--- src/rtl/ifetch_sequencer.sv ---
// ifetch_sequencer
//   Front end of the MIPS datapath: holds the PC, fetches one instruction
//   word at a time from the icache, presents it to the control unit and,
//   once the datapath retires it, selects the next PC from the decoded
//   control outputs.
//
// Ports
//   CLK, RST          clock / synchronous active-high reset
//   ihit, iload       icache completion and returned instruction word
//   iREN, iaddr       icache read request (iaddr always equals pc)
//   imemload          latched instruction for the control unit
//   instr_valid       imemload holds the instruction being executed
//   exec_done         datapath retired the current instruction
//   PCsrc, flagZero,
//   BranchAddr, addr,
//   rdat1, halt       decoded next-PC controls, sampled with exec_done
//   pc, pc_plus4      PC of the current instruction and its successor
//   halted            sequencer stopped until reset
module ifetch_sequencer #(
    parameter logic [31:0] PC_INIT = 32'h0000_0000,
    parameter int unsigned WORD_W  = 32
) (
    input  logic              CLK,
    input  logic              RST,
    input  logic              ihit,
    input  logic [WORD_W-1:0] iload,
    output logic              iREN,
    output logic [WORD_W-1:0] iaddr,
    output logic [WORD_W-1:0] imemload,
    output logic              instr_valid,
    input  logic              exec_done,
    input  logic [2:0]        PCsrc,
    input  logic              flagZero,
    input  logic [WORD_W-1:0] BranchAddr,
    input  logic [WORD_W-1:0] addr,
    input  logic [WORD_W-1:0] rdat1,
    input  logic              halt,
    output logic [WORD_W-1:0] pc,
    output logic [WORD_W-1:0] pc_plus4,
    output logic              halted
);

    typedef enum logic [1:0] {
        FETCH,
        EXEC,
        HALTED
    } state_t;

    state_t            state, state_n;
    logic [WORD_W-1:0] next_pc;
    logic [WORD_W-1:0] branch_tgt;
    logic              unused_bits;

    // Bits of the decode inputs that never influence the next PC.
    assign unused_bits = &{1'b0, addr[31:26], rdat1[1:0], next_pc[1:0]};

    always_comb begin
        pc_plus4   = pc + 32'd4;
        branch_tgt = pc_plus4 + BranchAddr;
        case (PCsrc)
            3'd2:    next_pc = {rdat1[31:2], 2'b00};
            3'd3:    next_pc = {pc_plus4[31:28], addr[25:0], 2'b00};
            3'd4:    next_pc = flagZero ? pc_plus4 : branch_tgt;
            3'd5:    next_pc = flagZero ? branch_tgt : pc_plus4;
            default: next_pc = pc_plus4;
        endcase
    end

    // Request/valid/halted are masked by RST so the reset cycle itself
    // shows an idle front end whatever state the register still holds.
    always_comb begin
        state_n     = state;
        iREN        = 1'b0;
        instr_valid = 1'b0;
        halted      = 1'b0;
        iaddr       = pc;
        case (state)
            FETCH: begin
                iREN = ~RST;
                if (ihit) state_n = EXEC;
            end
            EXEC: begin
                instr_valid = ~RST;
                if (exec_done) state_n = halt ? HALTED : FETCH;
            end
            HALTED: begin
                halted = ~RST;
            end
            default: state_n = FETCH;
        endcase
    end

    always_ff @(posedge CLK) begin
        if (RST) begin
            state    <= FETCH;
            pc       <= {PC_INIT[31:2], 2'b00};
            imemload <= '0;
        end else begin
            state <= state_n;
            if (state == FETCH && ihit)
                imemload <= iload;
            if (state == EXEC && exec_done && !halt)
                pc <= {next_pc[31:2], 2'b00};
        end
    end

endmodule

--- config.mk ---
export PLATFORM = ihp-sg13g2
export DESIGN_NAME = ifetch_sequencer
export DESIGN_NICKNAME = d
export VERILOG_FILES = /design/src/rtl/ifetch_sequencer.sv
export SDC_FILE = /design/constraint.sdc
export NUM_CORES = 1
export LEC_CHECK = 0
export BUFFER_PORTS_ARGS = -buffer_cell sg13g2_buf_2
export CORE_MARGIN = 24
export CORE_UTILIZATION = 43
export DETAILED_ROUTE_END_ITERATION = 10
export GPL_ROUTABILITY_DRIVEN = 0
export PLACE_DENSITY = 0.71
export SKIP_CTS_REPAIR_TIMING = 1
export SLEW_MARGIN = 10
export SYNTH_ARGS = -nofsm -noshare
export SYNTH_HDL_FRONTEND = slang
export SYNTH_SLANG_ARGS = --single-unit
--- constraint.sdc ---
create_clock -name CLK -period 3.4 [get_ports CLK]
set_input_delay 0.17 -clock CLK [delete_from_list [all_inputs] [get_ports CLK]]
set_output_delay 0.17 -clock CLK [all_outputs]
set_load 0.01 [all_outputs]
==> results of run 1 <==
==> how the worst min path moves through the flow <==
stage,from,endpoint,cells past startpoint
after floorplan,iload[0],imemload[0],2
after global placement,imemload[10],imemload[10],2
after detailed placement,imemload[0],imemload[0],2
after CTS,iload[10],imemload[10],3
after global routing,iload[6],imemload[6],3
final,iload[6],imemload[6],3
==> sequential cells by signal (all words and copies together), names as in the netlist <==
| name | cells |
|---|---|
| iaddr | 30 |
| imemload | 32 |
| state | 2 |
==> power groups by stage <==
stage                     logic, mW  clock network, mW  registers [mW]
final                         0.350              0.980            1.09
after global routing          0.388               1.03            1.09
after CTS                     0.348              0.998            1.09
after detailed placement      0.347                  0            1.09
after global placement        0.342                  0            1.09
after floorplan               0.201                  0            1.10
==> layer usage <==
metal	up-vias	part of all wire	track usage
Metal1	3551	-	-
Metal2	3109	0.54	0.247
Metal3	131	0.44	0.157
Metal4	4	0.021	0.000312
Metal5	-	0.00081	0
==> cell usage after synthesis, types with 3 or more instances <==
library cell | number | share of area
xnor2_1 | 51 | 0.068
o21ai_1 | 63 | 0.053
buf_1 | 94 | 0.063
or2_1 | 12 | 0.010
nor2b_1 | 8 | 0.0067
a21o_1 | 16 | 0.019
nor3_2 | 3 | 0.0045
buf_2 | 6 | 0.0050
nand3_1 | 20 | 0.017
buf_8 | 6 | 0.013
nand2b_1 | 6 | 0.0050
a22oi_1 | 15 | 0.015
and3_1 | 7 | 0.0082
and4_1 | 7 | 0.0094
xor2_1 | 11 | 0.015
nand2_1 | 127 | 0.085
a21oi_1 | 78 | 0.065
inv_1 | 45 | 0.023
nor4_1 | 4 | 0.0040
nand4_1 | 20 | 0.020
nor3_1 | 25 | 0.021
a221oi_1 | 63 | 0.085
nor4_2 | 3 | 0.0060
or3_1 | 5 | 0.0059
buf_4 | 3 | 0.0040
nand3b_1 | 3 | 0.0035
nor2_1 | 67 | 0.045
and2_1 | 16 | 0.013
mux2_1 | 6 | 0.010
dfrbpq_1 | 64 | 0.29
or4_1 | 3 | 0.0040
==> per-stage QoR <==
stage	utilization	cells	setup WS, ns	hold WS (ns)	power (mW)
after floorplan	-	929	0.770	0.276	1.30
after global placement	0.535	1135	0.370	0.286	1.43
after detailed placement	0.535	1135	0.281	0.292	1.44
after CTS	0.566	1152	0.282	0.0180	2.43
after global routing	0.566	1153	0.00890	0.0206	2.51
final	0.566	1153	0.280	0.0480	2.42
==> layout make-up <==
cell class | count | area [um^2] | share of cell area
multi-input combinational | 641 | 6500 | 0.468
sequential | 64 | 3140 | 0.226
timing repair buffer | 316 | 2760 | 0.198
clock buffer | 17 | 749 | 0.0539
tie | 70 | 508 | 0.0366
inverter | 45 | 245 | 0.0176
==> layout by cell type, fill, tap and decap left out, types with 16 or more instances in the layout <==
cell	synthesis	layout
a21oi_1	78	78
buf_2	6	252
dfrbpq_1	64	64
a21o_1	16	16
nand3_1	20	20
tiehi	1	64
inv_1	45	45
nand4_1	20	20
buf_16	0	16
xnor2_1	51	51
nor2_1	67	67
nor3_1	25	25
o21ai_1	63	63
buf_1	94	63
and2_1	16	16
nand2_1	127	127
a221oi_1	63	63
==> kinds of logic (layout without fill, tap and decap cells) <==
| kind of cell | count (synthesis) | count (layout) | synth area share |
|---|---|---|---|
| buffers and inverters | 154 | 378 | 0.108 |
| other | 2 | 70 | 0.00134 |
| multiplexers | 6 | 6 | 0.0101 |
| AO/OA/AOI/OAI | 236 | 236 | 0.238 |
| AND/OR/NAND/NOR | 337 | 337 | 0.270 |
| XOR/XNOR | 62 | 62 | 0.0832 |
| flip-flops | 64 | 64 | 0.290 |
==> tightest hold or removal path: stages <==
cell and delay, ns:
buf_2 0.06, nand2_1 0.03, a21oi_1 0.05
==> impl_metrics.json, run 1 <==
{
  "grt_antenna_before_repair": 0,
  "worstReg2RegEnd": "iaddr[29]",
  "drcViolationCount": 0,
  "arrival_ns": 3.27,
  "place.port_buffers": 251,
  "clk_latency_ns": 0.29,
  "core_area_um2": 24500,
  "grt_use_total": 0.0988,
  "worstRegToRegCells": 16,
  "ys_seq_area_frac": 0.290,
  "cp.required_ns": 3.55,
  "seqPwrFrac": 0.449,
  "period_minus_slack_ns": 3.12,
  "start_kind": "flop",
  "start_util": 0.441,
  "p_leak_nw": 730,
  "worst-path-stages": 16,
  "wl_metal4_um": 678,
  "vias": 6795,
  "wl_metal2_mm": 17.3,
  "cts_htree_levels": 4,
  "reg2reg_from": "iaddr[3]",
  "cp-endpoint": "iaddr[29]",
  "ant_nets": 0,
  "rsz0062_at_grt": "no",
  "drive_gt1_frac": 0.241,
  "placed_area_um2": 13100,
  "root_buffer": "buf_8",
  "synthFlopType": "dfrbpq_1",
  "avgSynthCellArea_um2": 12.6,
  "synth.distinct_cells": 35,
  "drt_iter0_drc": 492,
  "die_height_um": 207,
  "wirelength_mm": 32.2,
  "drv_fanout": 1,
  "tritoncts": "done",
  "cap_viol_max_count": 0,
  "dieArea_um2": 42700,
  "wl_per_cell_um": 27.9,
  "grt_max_degree": 17,
  "vias_per_cell": 5.89,
  "powerDensity_nw_per_um2": 174,
  "clock_sinks": 64,
  "relSlewSlack": 0.837,
  "nWellTaps": 0,
  "grt_pass1_vias": 6935,
  "tns_ns": 0,
  "crit_type": "flop to flop",
  "cts.reportedPaths.clkPinSlew_ns": 0.03,
  "period_share": 0.918,
  "fmax_mhz": 320,
  "fin_area_um2": 13900,
  "setup_viol": 0,
  "clockPowerShare": 0.406,
  "crit_top_cell": "a221oi_1",
  "p_int_mw": 1.91,
  "netlist_area_um2": 10800,
  "crit_path_start": "iaddr[3]",
  "die-width_um": 207,
  "cp_slowest_stage_delay_ns": 0.28,
  "crit_buf_inv": 1,
  "diodes": 0,
  "clockBufferDepth": 2,
  "status": "complete, but fails checks",
  "cts_buffers": 17,
  "ioPinCount": 268,
  "synth_warnings": 1,
  "cp_cell_sequence": "buf_1 > and3_1 > or4_1 > o21ai_1 > nand4_1 > a221oi_1 > a221oi_1 > a21o_1 > a221oi_1 > nor4_2 > nor3_2 > o21ai_1 > or2_1 > a221oi_1 > o21ai_1 > a221oi_1",
  "nFillCells": 1469,
  "synth_seq_cells": 64,
  "max-vdd-ir-drop_mv": 6.26,
  "reg2reg_setup_slack_ns": 0.28,
  "synthToLayoutAreaGrowth_pct": 28.5,
  "syn_inst": 861,
  "skew_ns": 0.00416,
  "grt_overflow": 0,
  "crit_path_top_delay_cell": "nand4_1",
  "p_sw_frac": 0.207,
  "drv_slew": 0,
  "worst_slew_pin_slew_ns": 0.409,
  "cp_top_family": "compound AO/OA/AOI/OAI gates",
  "nNetsFinal": 1292,
  "metal3_length_mm": 14.2,
  "power_switching_uw": 500,
  "drt_pass1_iterations": 4,
  "dp_hpwl_mm": 26.9,
  "std_cell_rows": 41,
  "power_frac_comb": 0.145,
  "worst-path-max-fanout": 8,
  "finalHoldViolCount": 0,
  "hp-class": "input port to flop",
  "crit_path_end_kind": "flop",
  "grt_pass1_wl_mm": 47.9,
  "violations": "max-fanout violations"
}
No activity file was read; power rests on OpenSTA's default activity.
==> run 2, diff against run 1 <==
--- a/config.mk
+++ b/config.mk
@@ -8,6 +8,7 @@
 export BUFFER_PORTS_ARGS = -buffer_cell sg13g2_buf_2
 export CORE_MARGIN = 24
 export CORE_UTILIZATION = 43
+export CTS_BUF_LIST = sg13g2_buf_4
 export DETAILED_ROUTE_END_ITERATION = 10
 export GPL_ROUTABILITY_DRIVEN = 0
 export PLACE_DENSITY = 0.71
==> impl_metrics.json, run 2 (synthesis gave the netlist of run 1 again) <==
{
  "worst_slew_pin_slew_ns": 0.413,
  "ioPinCount": 268,
  "worstRegToRegCells": 16,
  "crit_path_start": "iaddr[3]",
  "grt_pass1_vias": 6957,
  "drv_slew": 0,
  "reg2reg_from": "iaddr[3]",
  "nWellTaps": 0,
  "power_frac_comb": 0.194,
  "relSlewSlack": 0.835,
  "diodes": 0,
  "largest_reg_flops": 32,
  "grt_max_degree": 17,
  "start_kind": "flop",
  "hold_ws_ns": 0.0466,
  "p_total_mw": 1.80,
  "arrival_ns": 3.25,
  "clockPowerShare": 0.207,
  "powerDensity_nw_per_um2": 135,
  "skew_ns": 0.0122,
  "grt_use_total": 0.0984,
  "drive_gt1_frac": 0.241,
  "cp-endpoint": "iaddr[27]",
  "mostFrequentLayoutCells": "buf_2 (252), nand2_1 (127), a21oi_1 (78)",
  "wirelength_mm": 32.1,
  "reg2reg_setup_slack_ns": 0.30,
  "min_from": "iload[23]",
  "status": "complete, but fails checks",
  "grt_overflow": 0,
  "dp_hpwl_mm": 26.9,
  "wl_metal2_mm": 17.1,
  "mostFrequentLayoutCell": "buf_2",
  "tritoncts": "done",
  "start_util": 0.441,
  "multi_input_area_um2": 6500,
  "fin_util": 0.546,
  "worstReg2RegEnd": "iaddr[27]",
  "period_minus_slack_ns": 3.10,
  "cp.required_ns": 3.55,
  "vias_per_cell": 5.91,
  "root_buffer": "buf_4",
  "grt_antenna_before_repair": 0,
  "setup_viol": 0,
  "hp-class": "input port to flop",
  "p_sw_frac": 0.229,
  "nNetsFinal": 1292,
  "synthToLayoutAreaGrowth_pct": 23.8,
  "dieArea_um2": 42700,
  "top_layer_used": "Metal5",
  "power_switching_uw": 413,
  "crit_path_end_kind": "flop",
  "core_area_um2": 24500,
  "max-vdd-ir-drop_mv": 3.08,
  "vias": 6813,
  "seqPwrFrac": 0.600,
  "tns_ns": 0,
  "p_leak_nw": 745,
  "period_share": 0.913,
  "clockBufferDepth": 2,
  "drt_iter0_drc": 473,
  "die_height_um": 207,
  "finalWorstSetupSlack_ns": 0.296,
  "cts.reportedPaths.clkPinSlew_ns": 0.04,
  "rsz0062_at_grt": "no",
  "p_int_mw": 1.39,
  "worst-path-max-fanout": 8,
  "clk_latency_ns": 0.30,
  "nFillCells": 1514,
  "wl_per_cell_um": 27.8,
  "place_ws_ns": 0.281,
  "finalHoldViolCount": 0,
  "metal3_length_mm": 14.2,
  "ant_nets": 0,
  "place.port_buffers": 251,
  "clock_sinks": 64,
  "drt_pass1_iterations": 6,
  "seq_area_um2": 3140,
  "crit_type": "flop to flop",
  "cts_htree_levels": 4,
  "wl_metal4_um": 722,
  "fmax_mhz": 322,
  "std_cell_rows": 41,
  "drcViolationCount": 0,
  "drv_fanout": 1,
  "cap_viol_max_count": 0,
  "violations": "max-fanout violations",
  "grt_pass1_wl_mm": 47.8,
  "largest_register": "imemload",
  "cts_buffers": 17,
  "die-width_um": 207
}
==> run 2: cell count changes in the layout (fill, tap and decap cells not counted) <==
cell	previous run	this run
buf_16	16	0
buf_4	1	18
buf_8	1	0
==> run 2: area by class of cell <==
cell class / count / area share
multi-input cells: 641 / 0.485
flip-flops and latches: 64 / 0.234
repair buffers: 316 / 0.206
tie cells: 70 / 0.0379
clock buffers: 17 / 0.0184
inverters: 45 / 0.0183
==> run 2: power by group through the flow <==
stage	clock network [mW]	logic (mW)	registers, mW
after floorplan	0	0.201	1.10
after global placement	0	0.342	1.09
after detailed placement	0	0.347	1.09
after CTS	0.382	0.348	1.08
after global routing	0.412	0.388	1.08
final	0.372	0.350	1.08
==> run 2: worst min path at each step <==
stage,end,slack (ns),cells after the start
3_5_place_dp,imemload[0],0.29,2
2_1_floorplan,imemload[0],0.28,2
5_1_grt,imemload[23],0.004,3
3_3_place_gp,imemload[10],0.29,2
4_1_cts,imemload[10],0.03,3
6_report,imemload[23],0.05,3
==> run 2: metrics by stage <==
stage	area [um^2]	cells
2_1_floorplan	11300	929
3_3_place_gp	13100	1135
3_5_place_dp	13100	1135
4_1_cts	13400	1152
5_1_grt	13400	1153
6_report	13400	1153
==> run 2: routing by layer <==
layer   GRT usage  up-vias
Metal5          0        -
Metal1          -     3549
Metal3      0.157      128
Metal4   0.000833        2
Metal2      0.245     3134
==> run 2: critical path: stages (launching register included) <==
cell and delay, ns:
dfrbpq_1 0.18, buf_1 0.15, and3_1 0.20, or4_1 0.27, o21ai_1 0.18, nand4_1 0.27, a221oi_1 0.20, a221oi_1 0.14
a21o_1 0.19, a221oi_1 0.23, nor4_2 0.12, nor3_2 0.21, nor3_1 0.08, o21ai_1 0.12, xnor2_1 0.12, mux2_1 0.18
a221oi_1 0.12
